--- config.mk ---
export PLATFORM = asap7
export DESIGN_NAME = commit_stage_flat
export DESIGN_NICKNAME = d
export VERILOG_FILES = /design/src/rtl/commit_stage_if.sv /design/src/rtl/commit_stage.sv /design/src/flat_wrapper.sv
export SDC_FILE = /design/constraint.sdc
export NUM_CORES = 1
export LEC_CHECK = 0
export BUFFER_PORTS_ARGS = -buffer_cell BUFx2_ASAP7_75t_R
export CAP_MARGIN = 20
export CORE_MARGIN = 0.75
export CORE_UTILIZATION = 49
export CORNER = TC
export DETAILED_ROUTE_END_ITERATION = 16
export PLACE_DENSITY = 0.84
export SETUP_SLACK_MARGIN = 15.0
export SLEW_MARGIN = 10
export SYNTH_ARGS = -nofsm -noshare
export SYNTH_HDL_FRONTEND = slang
export SYNTH_SLANG_ARGS = --single-unit
--- constraint.sdc ---
# times in ps, capacitances in fF
create_clock -name clk -period 370 [get_ports clk]
set_input_delay 74 -clock clk [delete_from_list [all_inputs] [get_ports clk]]
set_output_delay 74 -clock clk [all_outputs]
set_load 0.5 [all_outputs]
--- src/rtl/commit_stage_if.sv ---
// -----------------------------------------------------------------------------
// commit_stage_if
//   ROB commit port as seen by the commit stage: the ROB offers its two oldest
//   entries (slot0 older) and the commit stage answers with rob_ready.
//
//   Signals
//     rob_valid      ROB offers the head pair this cycle
//     rob_ready      commit stage accepts the pair this cycle
//     uop_valid      per-slot entry valid
//     uop_committed  slot already retired on an earlier cycle
//     uop_busy       slot not yet finished by its functional unit
//     uop_wen        slot writes a destination register
//     uop_arch_dst   architectural destination index
//     uop_phys_dst   newly allocated physical destination
//     uop_old_phys   previous physical mapping of arch_dst
//     uop_is_store   slot is a store
//     uop_exc        slot raised an exception
//     uop_mispred    slot is a mispredicted branch
//     uop_target     correct target of a mispredicted branch
//
//   Modports: master = ROB side, slave = commit stage side.
// -----------------------------------------------------------------------------
interface commit_stage_if #(
  parameter int PRF_W = 6
);
  logic                  rob_valid;
  logic                  rob_ready;
  logic [1:0]            uop_valid;
  logic [1:0]            uop_committed;
  logic [1:0]            uop_busy;
  logic [1:0]            uop_wen;
  logic [1:0][4:0]       uop_arch_dst;
  logic [1:0][PRF_W-1:0] uop_phys_dst;
  logic [1:0][PRF_W-1:0] uop_old_phys;
  logic [1:0]            uop_is_store;
  logic [1:0]            uop_exc;
  logic [1:0]            uop_mispred;
  logic [1:0][31:0]      uop_target;

  modport master (
    output rob_valid, uop_valid, uop_committed, uop_busy, uop_wen,
           uop_arch_dst, uop_phys_dst, uop_old_phys, uop_is_store,
           uop_exc, uop_mispred, uop_target,
    input  rob_ready
  );

  modport slave (
    input  rob_valid, uop_valid, uop_committed, uop_busy, uop_wen,
           uop_arch_dst, uop_phys_dst, uop_old_phys, uop_is_store,
           uop_exc, uop_mispred, uop_target,
    output rob_ready
  );
endinterface

--- src/rtl/commit_stage.sv ---
// -----------------------------------------------------------------------------
// commit_stage
//   Consumer end of the ROB commit port. Retires up to two uOPs per cycle from
//   the ROB head pair (slot0 older): writes the architectural RAT, releases the
//   previous physical register to the free list and commits stores. An
//   exception or mispredict on a retiring slot raises a pipeline flush for
//   FLUSH_CYCLES cycles plus a one-cycle fetch redirect.
//
//   Ports
//     clk, rst          clock; synchronous active-high reset
//     rob               commit_stage_if.slave (ROB head pair + rob_ready)
//     arat_we/addr/data ARAT write port per slot (registered, 1-cycle pulses)
//     fl_rel_valid/preg free-list release per slot
//     sb_commit         store-buffer commit strobe per slot
//     flush_req         global flush, high while the FSM is in FLUSH
//     redirect_valid    one-cycle fetch redirect
//     redirect_pc       redirect target
//     perf_commit_cnt   retired uOP count      (COMMIT_PERF_CNT_EN only)
//     perf_flush_cnt    flush event count      (COMMIT_PERF_CNT_EN only)
//
//   Build option: define COMMIT_PERF_CNT_EN to add the two perf counters.
//
//   When both slots write the same ARAT index in one cycle, slot1 is the
//   younger uOP and the ARAT owner must let slot1 win.
// -----------------------------------------------------------------------------
module commit_stage #(
  parameter int          PRF_W        = 6,
  parameter int          FLUSH_CYCLES = 2,
  parameter logic [31:0] EXC_VECTOR   = 32'hBFC0_0380
) (
  input  logic                  clk,
  input  logic                  rst,
  commit_stage_if.slave         rob,
  output logic [1:0]            arat_we,
  output logic [1:0][4:0]       arat_addr,
  output logic [1:0][PRF_W-1:0] arat_data,
  output logic [1:0]            fl_rel_valid,
  output logic [1:0][PRF_W-1:0] fl_rel_preg,
  output logic [1:0]            sb_commit,
  output logic                  flush_req,
  output logic                  redirect_valid,
  output logic [31:0]           redirect_pc
`ifdef COMMIT_PERF_CNT_EN
  ,
  output logic [31:0]           perf_commit_cnt,
  output logic [31:0]           perf_flush_cnt
`endif
);

  localparam int CNT_W = (FLUSH_CYCLES > 1) ? $clog2(FLUSH_CYCLES) : 1;

  typedef enum logic {
    RUN   = 1'b0,
    FLUSH = 1'b1
  } state_t;

  state_t           state, state_nxt;
  logic [CNT_W-1:0] cnt, cnt_nxt;

  // ---------------------------------------------------------------------------
  // Retire selection
  // ---------------------------------------------------------------------------
  logic        hs;
  logic        done0;
  logic [1:0]  elig;
  logic        ret0, ret1;
  logic        ev0, ev1, evt;
  logic [1:0]  eff;           // slot retires with architectural effects
  logic [31:0] redirect_pc_nxt;

  assign rob.rob_ready = (state == RUN);
  assign hs            = rob.rob_valid & rob.rob_ready;

  // Slot1 may only retire once slot0 is out of the way (absent, already
  // retired, or retiring now) so retirement stays in order.
  assign elig[0] = rob.uop_valid[0] & ~rob.uop_committed[0] & ~rob.uop_busy[0];
  assign done0   = ~rob.uop_valid[0] | rob.uop_committed[0] | elig[0];
  assign elig[1] = rob.uop_valid[1] & ~rob.uop_committed[1] & ~rob.uop_busy[1] & done0;

  assign ret0 = hs & elig[0];
  assign ev0  = ret0 & (rob.uop_exc[0] | rob.uop_mispred[0]);
  // Any slot0 event squashes slot1, which is on the wrong path or after a trap.
  assign ret1 = hs & elig[1] & ~ev0;
  assign ev1  = ret1 & (rob.uop_exc[1] | rob.uop_mispred[1]);
  assign evt  = ev0 | ev1;

  // An excepting uOP leaves no architectural trace; a mispredicted branch
  // itself still retires normally.
  assign eff[0] = ret0 & ~rob.uop_exc[0];
  assign eff[1] = ret1 & ~rob.uop_exc[1];

  // Slot0 wins over slot1; exception wins over mispredict within a slot.
  assign redirect_pc_nxt = ev0 ? (rob.uop_exc[0] ? EXC_VECTOR : rob.uop_target[0])
                               : (rob.uop_exc[1] ? EXC_VECTOR : rob.uop_target[1]);

  // ---------------------------------------------------------------------------
  // Flush FSM
  // ---------------------------------------------------------------------------
  // NOTE: every signal written in always_comb gets a default first; otherwise a
  // path that leaves it unassigned infers a latch.
  always_comb begin
    state_nxt = state;
    cnt_nxt   = cnt;
    case (state)
      RUN: begin
        if (evt) begin
          state_nxt = FLUSH;
          cnt_nxt   = CNT_W'(FLUSH_CYCLES - 1);
        end
      end
      FLUSH: begin
        if (cnt == '0) state_nxt = RUN;
        else           cnt_nxt   = cnt - 1'b1;
      end
      default: state_nxt = RUN;
    endcase
  end

  assign flush_req = (state == FLUSH);

  // NOTE: sequential state uses non-blocking assignments so every register
  // samples pre-edge values regardless of statement order.
  always_ff @(posedge clk) begin
    if (rst) begin
      state          <= RUN;
      cnt            <= '0;
      arat_we        <= '0;
      fl_rel_valid   <= '0;
      sb_commit      <= '0;
      redirect_valid <= 1'b0;
      // NOTE: the payload registers are cleared as well, because every output
      // must read zero after reset, not just the strobes.
      arat_addr      <= '0;
      arat_data      <= '0;
      fl_rel_preg    <= '0;
      redirect_pc    <= '0;
    end else begin
      state          <= state_nxt;
      cnt            <= cnt_nxt;
      arat_we        <= eff & rob.uop_wen;
      fl_rel_valid   <= eff & rob.uop_wen;
      sb_commit      <= eff & rob.uop_is_store;
      redirect_valid <= evt;
      for (int k = 0; k < 2; k++) begin
        if (eff[k]) begin
          arat_addr[k]   <= rob.uop_arch_dst[k];
          arat_data[k]   <= rob.uop_phys_dst[k];
          fl_rel_preg[k] <= rob.uop_old_phys[k];
        end
      end
      if (evt) redirect_pc <= redirect_pc_nxt;
    end
  end

`ifdef COMMIT_PERF_CNT_EN
  // ---------------------------------------------------------------------------
  // Performance counters (wrap at 2^32)
  // ---------------------------------------------------------------------------
  logic [1:0] n_ret;
  assign n_ret = {1'b0, eff[0]} + {1'b0, eff[1]};

  always_ff @(posedge clk) begin
    if (rst) begin
      perf_commit_cnt <= '0;
      perf_flush_cnt  <= '0;
    end else begin
      perf_commit_cnt <= perf_commit_cnt + 32'(n_ret);
      perf_flush_cnt  <= perf_flush_cnt + 32'(evt);
    end
  end
`endif

endmodule

--- src/flat_wrapper.sv ---
// flat-port wrapper written by rule: the top's interface ports become plain ports
module commit_stage_flat 
#(
  parameter int          PRF_W        = 6,
  parameter int          FLUSH_CYCLES = 2,
  parameter logic [31:0] EXC_VECTOR   = 32'hBFC0_0380
)
  (clk, rst, arat_we, arat_addr, arat_data, fl_rel_valid, fl_rel_preg, sb_commit, flush_req, redirect_valid, redirect_pc, rob_rob_valid, rob_uop_valid, rob_uop_committed, rob_uop_busy, rob_uop_wen, rob_uop_arch_dst, rob_uop_phys_dst, rob_uop_old_phys, rob_uop_is_store, rob_uop_exc, rob_uop_mispred, rob_uop_target, rob_rob_ready);
  commit_stage_if #(.PRF_W(PRF_W)) rob_i ();
  input  logic clk;
  input  logic rst;
  output logic [1:0] arat_we;
  output logic [1:0][4:0] arat_addr;
  output logic [1:0][PRF_W-1:0] arat_data;
  output logic [1:0] fl_rel_valid;
  output logic [1:0][PRF_W-1:0] fl_rel_preg;
  output logic [1:0] sb_commit;
  output logic flush_req;
  output logic redirect_valid;
  output logic [31:0] redirect_pc;
  input wire logic [$bits(rob_i.rob_valid)-1:0] rob_rob_valid;
  input wire logic [$bits(rob_i.uop_valid)-1:0] rob_uop_valid;
  input wire logic [$bits(rob_i.uop_committed)-1:0] rob_uop_committed;
  input wire logic [$bits(rob_i.uop_busy)-1:0] rob_uop_busy;
  input wire logic [$bits(rob_i.uop_wen)-1:0] rob_uop_wen;
  input wire logic [$bits(rob_i.uop_arch_dst)-1:0] rob_uop_arch_dst;
  input wire logic [$bits(rob_i.uop_phys_dst)-1:0] rob_uop_phys_dst;
  input wire logic [$bits(rob_i.uop_old_phys)-1:0] rob_uop_old_phys;
  input wire logic [$bits(rob_i.uop_is_store)-1:0] rob_uop_is_store;
  input wire logic [$bits(rob_i.uop_exc)-1:0] rob_uop_exc;
  input wire logic [$bits(rob_i.uop_mispred)-1:0] rob_uop_mispred;
  input wire logic [$bits(rob_i.uop_target)-1:0] rob_uop_target;
  output wire logic [$bits(rob_i.rob_ready)-1:0] rob_rob_ready;
  assign rob_i.rob_valid = rob_rob_valid;
  assign rob_i.uop_valid = rob_uop_valid;
  assign rob_i.uop_committed = rob_uop_committed;
  assign rob_i.uop_busy = rob_uop_busy;
  assign rob_i.uop_wen = rob_uop_wen;
  assign rob_i.uop_arch_dst = rob_uop_arch_dst;
  assign rob_i.uop_phys_dst = rob_uop_phys_dst;
  assign rob_i.uop_old_phys = rob_uop_old_phys;
  assign rob_i.uop_is_store = rob_uop_is_store;
  assign rob_i.uop_exc = rob_uop_exc;
  assign rob_i.uop_mispred = rob_uop_mispred;
  assign rob_i.uop_target = rob_uop_target;
  assign rob_rob_ready = rob_i.rob_ready;
  commit_stage #(.PRF_W(PRF_W), .FLUSH_CYCLES(FLUSH_CYCLES), .EXC_VECTOR(EXC_VECTOR)) u_core (.clk(clk), .rst(rst), .rob(rob_i), .arat_we(arat_we), .arat_addr(arat_addr), .arat_data(arat_data), .fl_rel_valid(fl_rel_valid), .fl_rel_preg(fl_rel_preg), .sb_commit(sb_commit), .flush_req(flush_req), .redirect_valid(redirect_valid), .redirect_pc(redirect_pc));
endmodule
==> results.txt, run 1 <==
----------------------------------------------------
[Timing]
  Final max-slew violation count ... 0
  Worst Max-Slew Pin Slew ... 122 ps
  Unrepaired setup endpoints after global routing ... no
  Final hold viol count ... 0
  Worst setup margin ... 62.1 ps
  Worst Hold Slack ... 16.6 ps
  Final Cycle Share ... 83.2%
  Setup-violating endpoint count in the final report ... 0
  Fmax ... ~3200 MHz
  Min Tclk post-route ... 308 ps
  Worst slew margin ... 61.7%
  Sum Neg Setup Slack ... 0 ps
  Clock Skews ... 5.50 ps

[Clock tree]
  Number of buffers created by CTS ... 9
  Post_cts resized ... 0
  Number of buffers on the longest clock path ... 2
  Maximum level of the CTS H-tree ... 3
  Number of setup buffers added after CTS ... 0
  Insertion delay to the later sink of the worst-skew pair ... about 64 ps
  Root buffer cell ... BUFx2
  Clock sink total ... 73
  Clock edge transition at the registers on the reported setup and hold paths ... 38 ps
  Number of hold buffers added after cts ... 0
  CTS tree ... done

[Global routing]
  Leftover overflow at the end of global routing ... 0
  Number of global-route vias before repair ... around 5000
  Largest net degree at the start of global routing ... ~60
  Wire length of the first global-routing pass ... 2180 um
  Overall routing resource usage ... ~11%

[Placement]
  Post-Place Cell Area ... 68.2 sq um
  Worst slack after detailed placement ... 44.7 ps
  Detailed-placement wirelength estimate ... a little over 1000 um
  Port Buffers ... approximately 190
  Placer congestion estimate ... 0.583

[Setup path]
  Data required, critical path ... 422 ps
  Maximum fanout along the worst path ... 19
  Highest cell delay on the worst timing path ... 72 ps
  Startpoint type of the worst setup path ... flip-flop
  Endpoint kind of the worst setup timing path ... flip-flop
  Max stage delay cell, worst path ... DFFHQNx1
  Type of the worst setup path ... flip-flop to flip-flop
  Cell-by-cell trace of the critical path ... NAND2x1, OR4x1, OR4x2, INVx2, OA211x2
  Arrival @ worst endpoint ... 359 ps

[Floorplanning]
  Die area ... 145 sq um
  Core Rows ... 38
  Floorplan core area ... 108 sq um
  Die boundary width ... between 10 and 15 um
  Effective utilization at floorplan ... 50.4%
  Vertical die dimension ... ~12 um
  Num ports ... 190

[Pwr]
  LEAKAGE ... 67.6 nW
  Power density over cell area ... 7500 nW/um^2
  VDD IR-drop max ... 3.44 mV

[Hold path]
  HP Class ... primary input to flip-flop

[Synthesis]
  Synthesized area per cell ... 0.118 sq um
  Gate Count Post-Synth ... 462
  Flop and latch count out of synthesis ... 73
  Net count after synthesis ... a little under 600
  Cell Area, Synth ... 54.5 sq um
  Synth Warn # ... 1
  Number of distinct library cell variants in the gate-level netlist after synthesis ... 21
  Post-synthesis sequential area ratio ... 39.1%

[Cells and area]
  Util after Layout ... 65.2%
  Area overhead of the layout relative to synthesis ... 29.3%
  Ant diodes ... 0
  Proportion of layout cells with a drive suffix above 1 ... between 40% and 50%
  Total non-filler cell area in the finished layout ... between 70 and 80 sq um
  Post-layout nets ... 743

[Flow run]
  Max-cap viol count ... 0

[Detailed routing]
  Vias post-DR ... 5042
  Wirelength per Cell ... 1.94 um
  DRT iter0 DRCs ... roughly 130
  Detail Route Antenna Nets ... 0
  Detailed Route WL ... around 1400 um
  Detailed-route DRC error count ... 0
  Via density per instance ... between 7 and 8
  Pre-Repair DR Iteration Count ... 4

[Status]
  Run status ... finished, final reports clean

----------------------------------------------------
==> synth_stat cells <==
cell type | instances | area, sq um
OR3x1 | 53 | 4.64
OR2x2 | 18 | 1.57
AO32x1 | 52 | 6.07
NOR2x1 | 16 | 1.40
BUFx3 | 3 | 0.262
OR4x1 | 2 | 0.204
BUFx2 | 44 | 3.21
AND4x1 | 1 | 0.102
AND2x2 | 21 | 1.84
NAND2x1 | 21 | 1.84
INVx2 | 2 | 0.117
INVx1 | 80 | 3.50
DFFHQNx1 | 73 | 21.3
AND3x1 | 5 | 0.437
OR4x2 | 1 | 0.117
OA21x2 | 1 | 0.102
AOI211x1 | 1 | 0.175
AND5x1 | 1 | 0.117
OA22x2 | 1 | 0.146
AO21x1 | 12 | 1.05
OA211x2 | 54 | 6.30
==> layout by cell type, fill, tap and decap left out <==
cell	netlist	layout
AND5x1	1	1
BUFx6f	0	1
AND3x1	5	5
OR4x1	2	2
OA22x2	1	1
OA21x2	1	1
DFFHQNx1	73	73
AO32x1	52	52
NOR2x1	16	16
INVx2	2	2
BUFx2	44	198
NAND2x1	21	21
OR4x2	1	1
OR2x2	18	18
AOI211x1	1	1
OR3x1	53	53
OA211x2	54	54
BUFx3	3	12
AND2x2	21	21
AO21x1	12	12
BUFx10	0	3
AND4x1	1	1
INVx3	0	1
INVx1	80	80
BUFx24	0	2
==> area by class of cell <==
class / instances / area, sq um
Timing Repair Buffer: 202 / 15.0
Tap cell: 76 / 2.22
Clock buffer: 14 / 2.14
Multi-Input combinational cell: 260 / 26.1
Clock inverter: 1 / 0.0729
Fill cell: 548 / 37.6
Sequential cell: 73 / 21.3
Inverter: 82 / 3.62
==> cells by family after synthesis <==
family,share of synthesized area [%]
AO/OA/AOI/OAI,25.4
buffers and inverters,13.0
AND/OR/NAND/NOR,22.5
flip-flops,39.1
==> path summary, 6_finish.rpt <==
check / from / end / slack (ps) / depth (start not counted)
min: rob_uop_wen[1] / u_core.arat_we[1]$_SDFF_PP0_ / 17 / 2
min reg2reg: u_core.cnt$_SDFFE_PP0P_ / u_core.cnt$_SDFFE_PP0P_ / 62 / 1
max reg2reg: u_core.flush_req$_SDFF_PP0_ / u_core.arat_addr[6]$_SDFFE_PP0P_ / 62 / 5
max: u_core.flush_req$_SDFF_PP0_ / u_core.arat_addr[6]$_SDFFE_PP0P_ / 62 / 5
==> state kept, by name (all words and copies together), names as in the netlist <==
signal / cells
u_core.arat_addr: 10
u_core.arat_data: 12
u_core.arat_we: 2
u_core.cnt: 1
u_core.fl_rel_preg: 12
u_core.flush_req: 1
u_core.redirect_pc: 32
u_core.redirect_valid: 1
u_core.sb_commit: 2
==> stage by stage <==
stage / std cells / power (mW)
CTS: 708 / 0.528
detailed placement: 693 / 0.343
floorplan: 462 / 0.309
global route: 708 / 0.541
finish: 708 / 0.528
global placement: 693 / 0.342
==> power breakdown <==
part	leakage [nW]	switching [mW]	internal [mW]	total (mW)
clock	3.04	0.0825	0.113	0.195
combinational	48.4	0.0383	0.0469	0.0853
sequential	16.1	0.00456	0.243	0.248
total	67.6	0.125	0.403	0.528
==> per-layer routing <==
layer	up-vias	wire, um	GRT usage (%)
M5	0	84	5.29
M3	449	612	20.7
M2	2538	488	24.8
M1	1941	-	-
M4	114	185	5.14
M7	-	0	0
M6	0	0	0
==> worst max-delay path, delay by kind of cell, from the launching register on <==
kind	cells	cell delay, ps
flops	1	72
buf+inv	1	48
simple gates	3	131
compound gates	1	39
Note: power is estimated with default switching activity, not from simulation.
==> run 2: changes to the inputs <==
Settings changed: CORE_UTILIZATION 49 to 44, PLACE_DENSITY 0.84 to 0.8.
Clock period 370 ps to 280 ps, I/O delays scaled along.
==> run 2 against run 1 <==
  * Global-route usage down 0.63 points
  * Power up 32%
  * Routed wire length up 5.3%
  * Largest power group unchanged
  * Critical endpoint is now u_core.fl_rel_preg[10]$_SDFFE_PP0P_
  * Sequential share of layout area down 0.73 points
==> results.txt, run 2 (synthesized netlist as in run 1, its figures left out) <==
----------------------------------------------------
[Cells and area]
  Area overhead of the layout relative to synthesis ... 32.5%
  Util after Layout ... between 60% and 70%
  Fill cell total of the finished layout ... 616
  Post-layout nets ... 754
  Most frequent cells in the layout ... BUFx2 (189), INVx1 (80), DFFHQNx1 (73)
  Ant diodes ... 0
  Top flop regs ... u_core.redirect_pc: 32 flops, u_core.arat_data: 12 flops, u_core.fl_rel_preg: 12 flops
  Proportion of layout cells with a drive suffix above 1 ... 50.9%
  Leading cell type in the layout, fill and taps excluded ... BUFx2
  Register with the most flip-flops ... u_core.redirect_pc
  Area occupied by registers ... 21.3 sq um
  Flip-flop count of the largest register, all copies and words added ... 32
  Area taken by multi-input logic gates ... about 26 sq um

[Timing]
  Unrepaired setup endpoints after global routing ... yes
  Min Tclk post-route ... about 270 ps
  Worst Max-Slew Pin Slew ... around 86 ps
  Final hold viol count ... 0
  Worst setup margin ... 10.9 ps
  Final Cycle Share ... 96.1%
  Final max-slew violation count ... 0
  Worst Hold Slack ... 4.46 ps
  Clock Skews ... 3.49 ps
  Fmax ... 3720 MHz
  Worst slew margin ... 73.0%
  Sum Neg Setup Slack ... 0 ps
  Setup-violating endpoint count in the final report ... 0

[Setup path]
  Depth of the worst register-to-register path ... 6
  Endpoint kind of the worst setup timing path ... flip-flop
  Combined buffer and inverter count along the critical path ... 1
  Startpoint type of the worst setup path ... flip-flop
  Arrival @ worst endpoint ... 329 ps
  Type of the worst setup path ... flip-flop to flip-flop
  Maximum fanout along the worst path ... 8
  Data required, critical path ... 340 ps
  Reg-to-reg critical path endpoint ... u_core.fl_rel_preg[10]$_SDFFE_PP0P_
  Highest cell delay on the worst timing path ... 62 ps
  Crit-path leading delay family ... simple AND/OR/NAND/NOR gates
  Cell-by-cell trace of the critical path ... NAND2x1, OR4x1, OR4x2, BUFx6f, OR2x2, OA211x2
  Max stage delay cell, worst path ... DFFHQNx1
  Critical path origin ... u_core.flush_req$_SDFF_PP0_
  Flop2flop setup slack ... 11 ps
  Launching point of the worst reg2reg path ... u_core.flush_req$_SDFF_PP0_

[Status]
  Run status ... finished, final reports clean

[Clock tree]
  Clock sink total ... 73
  Number of setup buffers added after CTS ... 0
  Clock edge transition at the registers on the reported setup and hold paths ... between 20 and 30 ps
  Number of buffers created by CTS ... 9
  Root buffer cell ... BUFx4
  Maximum level of the CTS H-tree ... 3
  Number of hold buffers added after cts ... 0
  CTS tree ... done
  Insertion delay to the later sink of the worst-skew pair ... 63 ps
  Number of buffers on the longest clock path ... 2

[Detailed routing]
  Wirelength per Cell ... 1.99 um
  Vias post-DR ... between 5000 and 6000
  Pre-Repair DR Iteration Count ... 4
  DRT iter0 DRCs ... 160
  Detailed Route WL ... around 1400 um
  Detail Route Antenna Nets ... 0
  Via density per instance ... 7.01
  Detailed-route DRC error count ... 0

[Pwr]
  Net Sw Frac ... around 25%
  VDD IR-drop max ... 7.09 mV
  Switching power total ... 0.177 mW
  Gate power share ... 16.9%
  Power density over cell area ... 9630 nW/um^2
  Internal power consumption ... 0.518 mW
  LEAKAGE ... approximately 71 nW
  Share of total power in sequential cells ... 47.2%
  Clock group share of total power ... 35.8%

[Floorplanning]
  Num ports ... 190
  Vertical die dimension ... 12.6 um
  Die boundary width ... 12.6 um
  Effective utilization at floorplan ... 45.6%
  Die area ... 159 sq um
  Floorplan core area ... between 100 and 150 sq um
  Core Rows ... 40

[Hold path]
  WHS Endpoint ... u_core.sb_commit[1]$_SDFF_PP0_
  HP Class ... primary input to flip-flop
  Min-delay src ... rob_uop_is_store[1]
  Worst Hold Depth ... 2

[Placement]
  Detailed-placement wirelength estimate ... ~1100 um
  Port Buffers ... approximately 190
  Placer congestion estimate ... 0.555
  Worst slack after detailed placement ... -5.35 ps

[Global routing]
  Number of global-route vias before repair ... 4885
  Leftover overflow at the end of global routing ... 0
  Overall routing resource usage ... 10.7%
  Wire length of the first global-routing pass ... 2270 um
  Largest net degree at the start of global routing ... between 40 and 50

[Flow run]
  Max-cap viol count ... 0

----------------------------------------------------
-- run 2: worst max path at each step --
stage                                           to  slack [ps]  depth (start not counted)
6_report       u_core.fl_rel_preg[10]$_SDFFE_PP0P_          11                          6
5_1_grt        u_core.fl_rel_preg[10]$_SDFFE_PP0P_           4                          6
4_1_cts        u_core.fl_rel_preg[10]$_SDFFE_PP0P_           9                          6
3_5_place_dp   u_core.redirect_pc[20]$_SDFFE_PP0P_          -5                          7
3_3_place_gp   u_core.redirect_pc[16]$_SDFFE_PP0P_          -3                          7
2_1_floorplan  u_core.redirect_pc[17]$_SDFFE_PP0P_          14                          7
-- run 2: through the flow --
stage / std cells / area [sq um] / power, mW
finish: 724 / 72.2 / 0.695
CTS: 724 / 72.0 / 0.695
floorplan: 462 / 54.7 / 0.409
global route: 724 / 72.2 / 0.710
global placement: 706 / 69.6 / 0.456
detailed placement: 706 / 69.6 / 0.457
-- run 2: what timing repair did --
item	4_1_cts	5_1_grt
gates cloned	2	0
endpoints found under the setup margin	17	35
pin swaps	6	6
gates resized for setup	5	4
-- run 2: cell type report --
| type | count | share of cell area (%) |
|---|---|---|
| Multi-Input combinational cell | 260 | 36.2 |
| Sequential cell | 73 | 29.5 |
| Timing Repair Buffer | 213 | 23.1 |
| Inverter | 82 | 5.03 |
| Tap cell | 80 | 3.23 |
| Clock buffer | 12 | 2.44 |
| Clock inverter | 4 | 0.485 |
-- run 2: power groups by stage --
stage / registers (mW) / clock network [mW] / logic (mW)
after floorplan: 0.341 / 0 / 0.0677
after detailed placement: 0.342 / 0 / 0.116
after CTS: 0.328 / 0.250 / 0.117
after global routing: 0.329 / 0.258 / 0.123
final: 0.328 / 0.249 / 0.118
after global placement: 0.342 / 0 / 0.115
-- run 2: metal layers --
metal,up-vias,wire length (um),global-route usage (%)
M3,450,665,20.3
M5,0,73,4.59
M1,1964,-,-
M2,2553,523,24.1
M4,108,180,3.45
M6,0,0,0
M7,-,0,0
==> run 3: changes to the inputs <==
Settings changed: ABC_AREA set to 1, CORE_UTILIZATION 44 to 47, PLACE_DENSITY 0.8 to 0.81.
==> run 3 against run 2 <==
  * Sequential power hardly changed
  * Combinational power is 25% higher
  * Critical endpoint is now u_core.arat_addr[6]$_SDFFE_PP0P_
  * Area after synthesis is 22% higher
  * Critical path type unchanged
  * Sequential share of layout area is 4.7 points lower
  * Clock-buffer cell count is 3 higher
  * Clock power is 32% higher
==> results.txt, run 3 <==
----------------------------------------------------
[Synthesis]
  Library cell with the highest instance count after synthesis ... INVx1
  Flop and latch count out of synthesis ... 73
  Cell types with the highest counts after synthesis ... INVx1 (84), NOR2x1 (80), DFFHQNx1 (73)
  Synthesized area per cell ... around 0.12 sq um
  Cell Area, Synth ... around 66 sq um
  Share of Yosys cell area claimed by the top area cell type ... 32.0%
  Number of distinct library cell variants in the gate-level netlist after synthesis ... 16
  Dominant synthesized flop cell ... DFFHQNx1
  Async set-or-reset flop fraction in the synthesized netlist ... 0%
  Top area cells in the synthesized netlist ... DFFHQNx1 (32%), NAND3x1 (12%), AOI21x1 (11%)
  Net count after synthesis ... 670
  Yosys top cell by area ... DFFHQNx1
  Post-synthesis sequential area ratio ... between 30 and 40%
  Gate Count Post-Synth ... 555
  Synth Warn # ... 1

[Timing]
  Unrepaired setup endpoints after global routing ... yes
  Worst slew margin ... a little under three fifths
  Clock Skews ... 3.07 ps
  Sum Neg Setup Slack ... 0 ps
  Fmax ... 3920 MHz
  Setup-violating endpoint count in the final report ... 0
  Final max-slew violation count ... 0
  Min Tclk post-route ... 255 ps
  Final hold viol count ... 0
  Final Cycle Share ... 91.1%
  Worst Max-Slew Pin Slew ... around 140 ps

[Global routing]
  Leftover overflow at the end of global routing ... 0
  Largest net degree at the start of global routing ... 35
  Wire length of the first global-routing pass ... 2260 um
  Number of global-route vias before repair ... 5074
  Overall routing resource usage ... 9.87%

[Cells and area]
  Non-Filler Instances ... 830
  Post-layout nets ... 854
  Register with the most flip-flops ... u_core.redirect_pc
  Proportion of layout cells with a drive suffix above 1 ... 37.6%
  Flip-flop count of the largest register, all copies and words added ... 32
  Ant diodes ... 0
  Area overhead of the layout relative to synthesis ... 29.0%
  Top flop regs ... u_core.redirect_pc: 32 flops, u_core.arat_data: 12 flops, u_core.fl_rel_preg: 12 flops
  Most frequent cells in the layout ... BUFx2 (189), INVx1 (81), NOR2x1 (80)
  Leading cell type in the layout, fill and taps excluded ... BUFx2

[Clock tree]
  Clock edge transition at the registers on the reported setup and hold paths ... 25 ps
  Number of buffers created by CTS ... 9
  Root buffer cell ... BUFx4
  Insertion delay to the later sink of the worst-skew pair ... approximately 62 ps
  Number of buffers on the longest clock path ... 2
  CTS tree ... done
  Clock sink total ... 73
  Number of hold buffers added after cts ... 0
  Maximum level of the CTS H-tree ... 3

[Pwr]
  Switching power total ... 0.202 mW
  Total power ... 0.800 mW
  Internal power consumption ... 0.598 mW
  Clock group share of total power ... just over 40%
  Net Sw Frac ... 25.3%
  Share of total power in sequential cells ... 40.6%
  LEAKAGE ... 78.3 nW
  VDD IR-drop max ... 3.82 mV
  Gate power share ... approximately 18%
  Power density over cell area ... 9330 nW/um^2

[Hold path]
  HP Class ... primary input to flip-flop

[Floorplanning]
  Die boundary width ... 13.4 um
  Floorplan core area ... between 100 and 150 sq um
  Vertical die dimension ... 13.4 um
  Num ports ... 190
  Core Rows ... between 40 and 50
  Effective utilization at floorplan ... 48.2%
  Die area ... 179 sq um

[Placement]
  Detailed-placement wirelength estimate ... 1150 um
  Port Buffers ... 189
  Placed Cells incl. Taps ... 812
  Placer congestion estimate ... 0.574

[Detailed routing]
  DRT iter0 DRCs ... 64
  Detail Route Antenna Nets ... 0
  Detailed Route WL ... 1410 um
  Wirelength per Cell ... 1.70 um
  Vias post-DR ... 5129
  Via density per instance ... 6.18
  Detailed-route DRC error count ... 0
  Pre-Repair DR Iteration Count ... 4

[Setup path]
  Arrival @ worst endpoint ... 303 ps
  Flop2flop setup slack ... 25 ps
  Type of the worst setup path ... flip-flop to flip-flop
  Startpoint type of the worst setup path ... flip-flop
  Maximum fanout along the worst path ... 15
  Endpoint kind of the worst setup timing path ... flip-flop
  Data required, critical path ... about 330 ps

[Status]
  Run status ... finished, final reports clean

[Flow run]
  Max-cap viol count ... 0

----------------------------------------------------
-- run 3: cell types whose count changed in the layout (fill, tap and decap cells not counted), moves of 5 or more --
cell | previous run | this run
AO21x1 | 12 | 17
OA211x2 | 54 | 0
AO32x1 | 52 | 0
NOR2x1 | 15 | 80
OR3x1 | 53 | 0
NAND2x1 | 21 | 45
AOI21x1 | 0 | 61
OAI21x1 | 0 | 50
AND2x2 | 21 | 41
NAND3x1 | 0 | 50
BUFx6f | 8 | 14
OR2x2 | 18 | 2
-- run 3: power by group through the flow --
stage / clock network (mW) / logic (mW) / registers [mW]
after global placement: 0 / 0.146 / 0.338
after CTS: 0.331 / 0.148 / 0.325
after floorplan: 0 / 0.0957 / 0.338
final: 0.328 / 0.147 / 0.325
after global routing: 0.341 / 0.155 / 0.325
after detailed placement: 0 / 0.148 / 0.338
-- run 3: routing by layer --
| metal | share of wire (%) | wire (um) | vias to the layer above | global-route usage (%) |
|---|---|---|---|---|
| M1 | - | - | 2095 | - |
| M2 | 34 | 484 | 2577 | 20.1 |
| M3 | 48 | 681 | 327 | 19.8 |
| M4 | 9.8 | 139 | 130 | 3.16 |
| M5 | 7.6 | 107 | 0 | 5.23 |
| M6 | 0 | 0 | 0 | 0 |
| M7 | 0 | 0 | - | 0 |
-- run 3: cell families (layout without fill, tap and decap cells) --
group	after synthesis	count (layout)	share of synthesized area, %
simple gates	226	226	35.8
compound gates	129	129	21.9
buf+inv	127	316	10.3
flops	73	73	32.0
-- run 3: cell type report --
cell class,instances,area [sq um]
Timing Repair Buffer,216,17.0
Sequential cell,73,21.3
Multi-Input combinational cell,355,38.3
Inverter,84,3.72
Fill cell,718,52.2
Clock buffer,15,2.84
Tap cell,86,2.51
Clock inverter,1,0.117
-- run 3: path summary, 6_finish.rpt --
kind,from,endpoint,cells past startpoint
worst min register to register,u_core.fl_rel_preg[5]$_SDFFE_PP0P_,u_core.fl_rel_preg[5]$_SDFFE_PP0P_,1
worst min-delay path,rob_uop_is_store[0],u_core.sb_commit[0]$_SDFF_PP0_,2
worst max register to register,u_core.flush_req$_SDFF_PP0_,u_core.arat_addr[6]$_SDFFE_PP0P_,7
worst max-delay path,u_core.flush_req$_SDFF_PP0_,u_core.arat_addr[6]$_SDFFE_PP0P_,7
-- run 3: critical path, stage by stage, from the launching register on --
cell      delay (ps)
DFFHQNx1          62
NAND2x1           30
NOR2x1            24
NAND2x1           23
INVx1             25
BUFx6f            33
AO21x1            27
AOI21x1           13
-- run 3: timing repair --
item | CTS | global route
setup endpoints to repair | 0 | 42
setup buffers | 0 | 2
gates resized for setup | 0 | 1
-- run 3: stage by stage --
step / area, sq um / hold WS (ps) / worst slack, ps / utilization [%]
after floorplan: 66.6 / 51.4 / 13.6 / -
after global placement: 82.6 / 52.6 / 20.4 / 59.9
after detailed placement: 82.6 / 53.2 / 15.0 / 59.9
after CTS: 85.6 / 3.33 / 16.0 / 62.0
after global routing: 85.7 / 0.181 / 14.4 / 62.2
final: 85.7 / 4.93 / 25.0 / 62.2
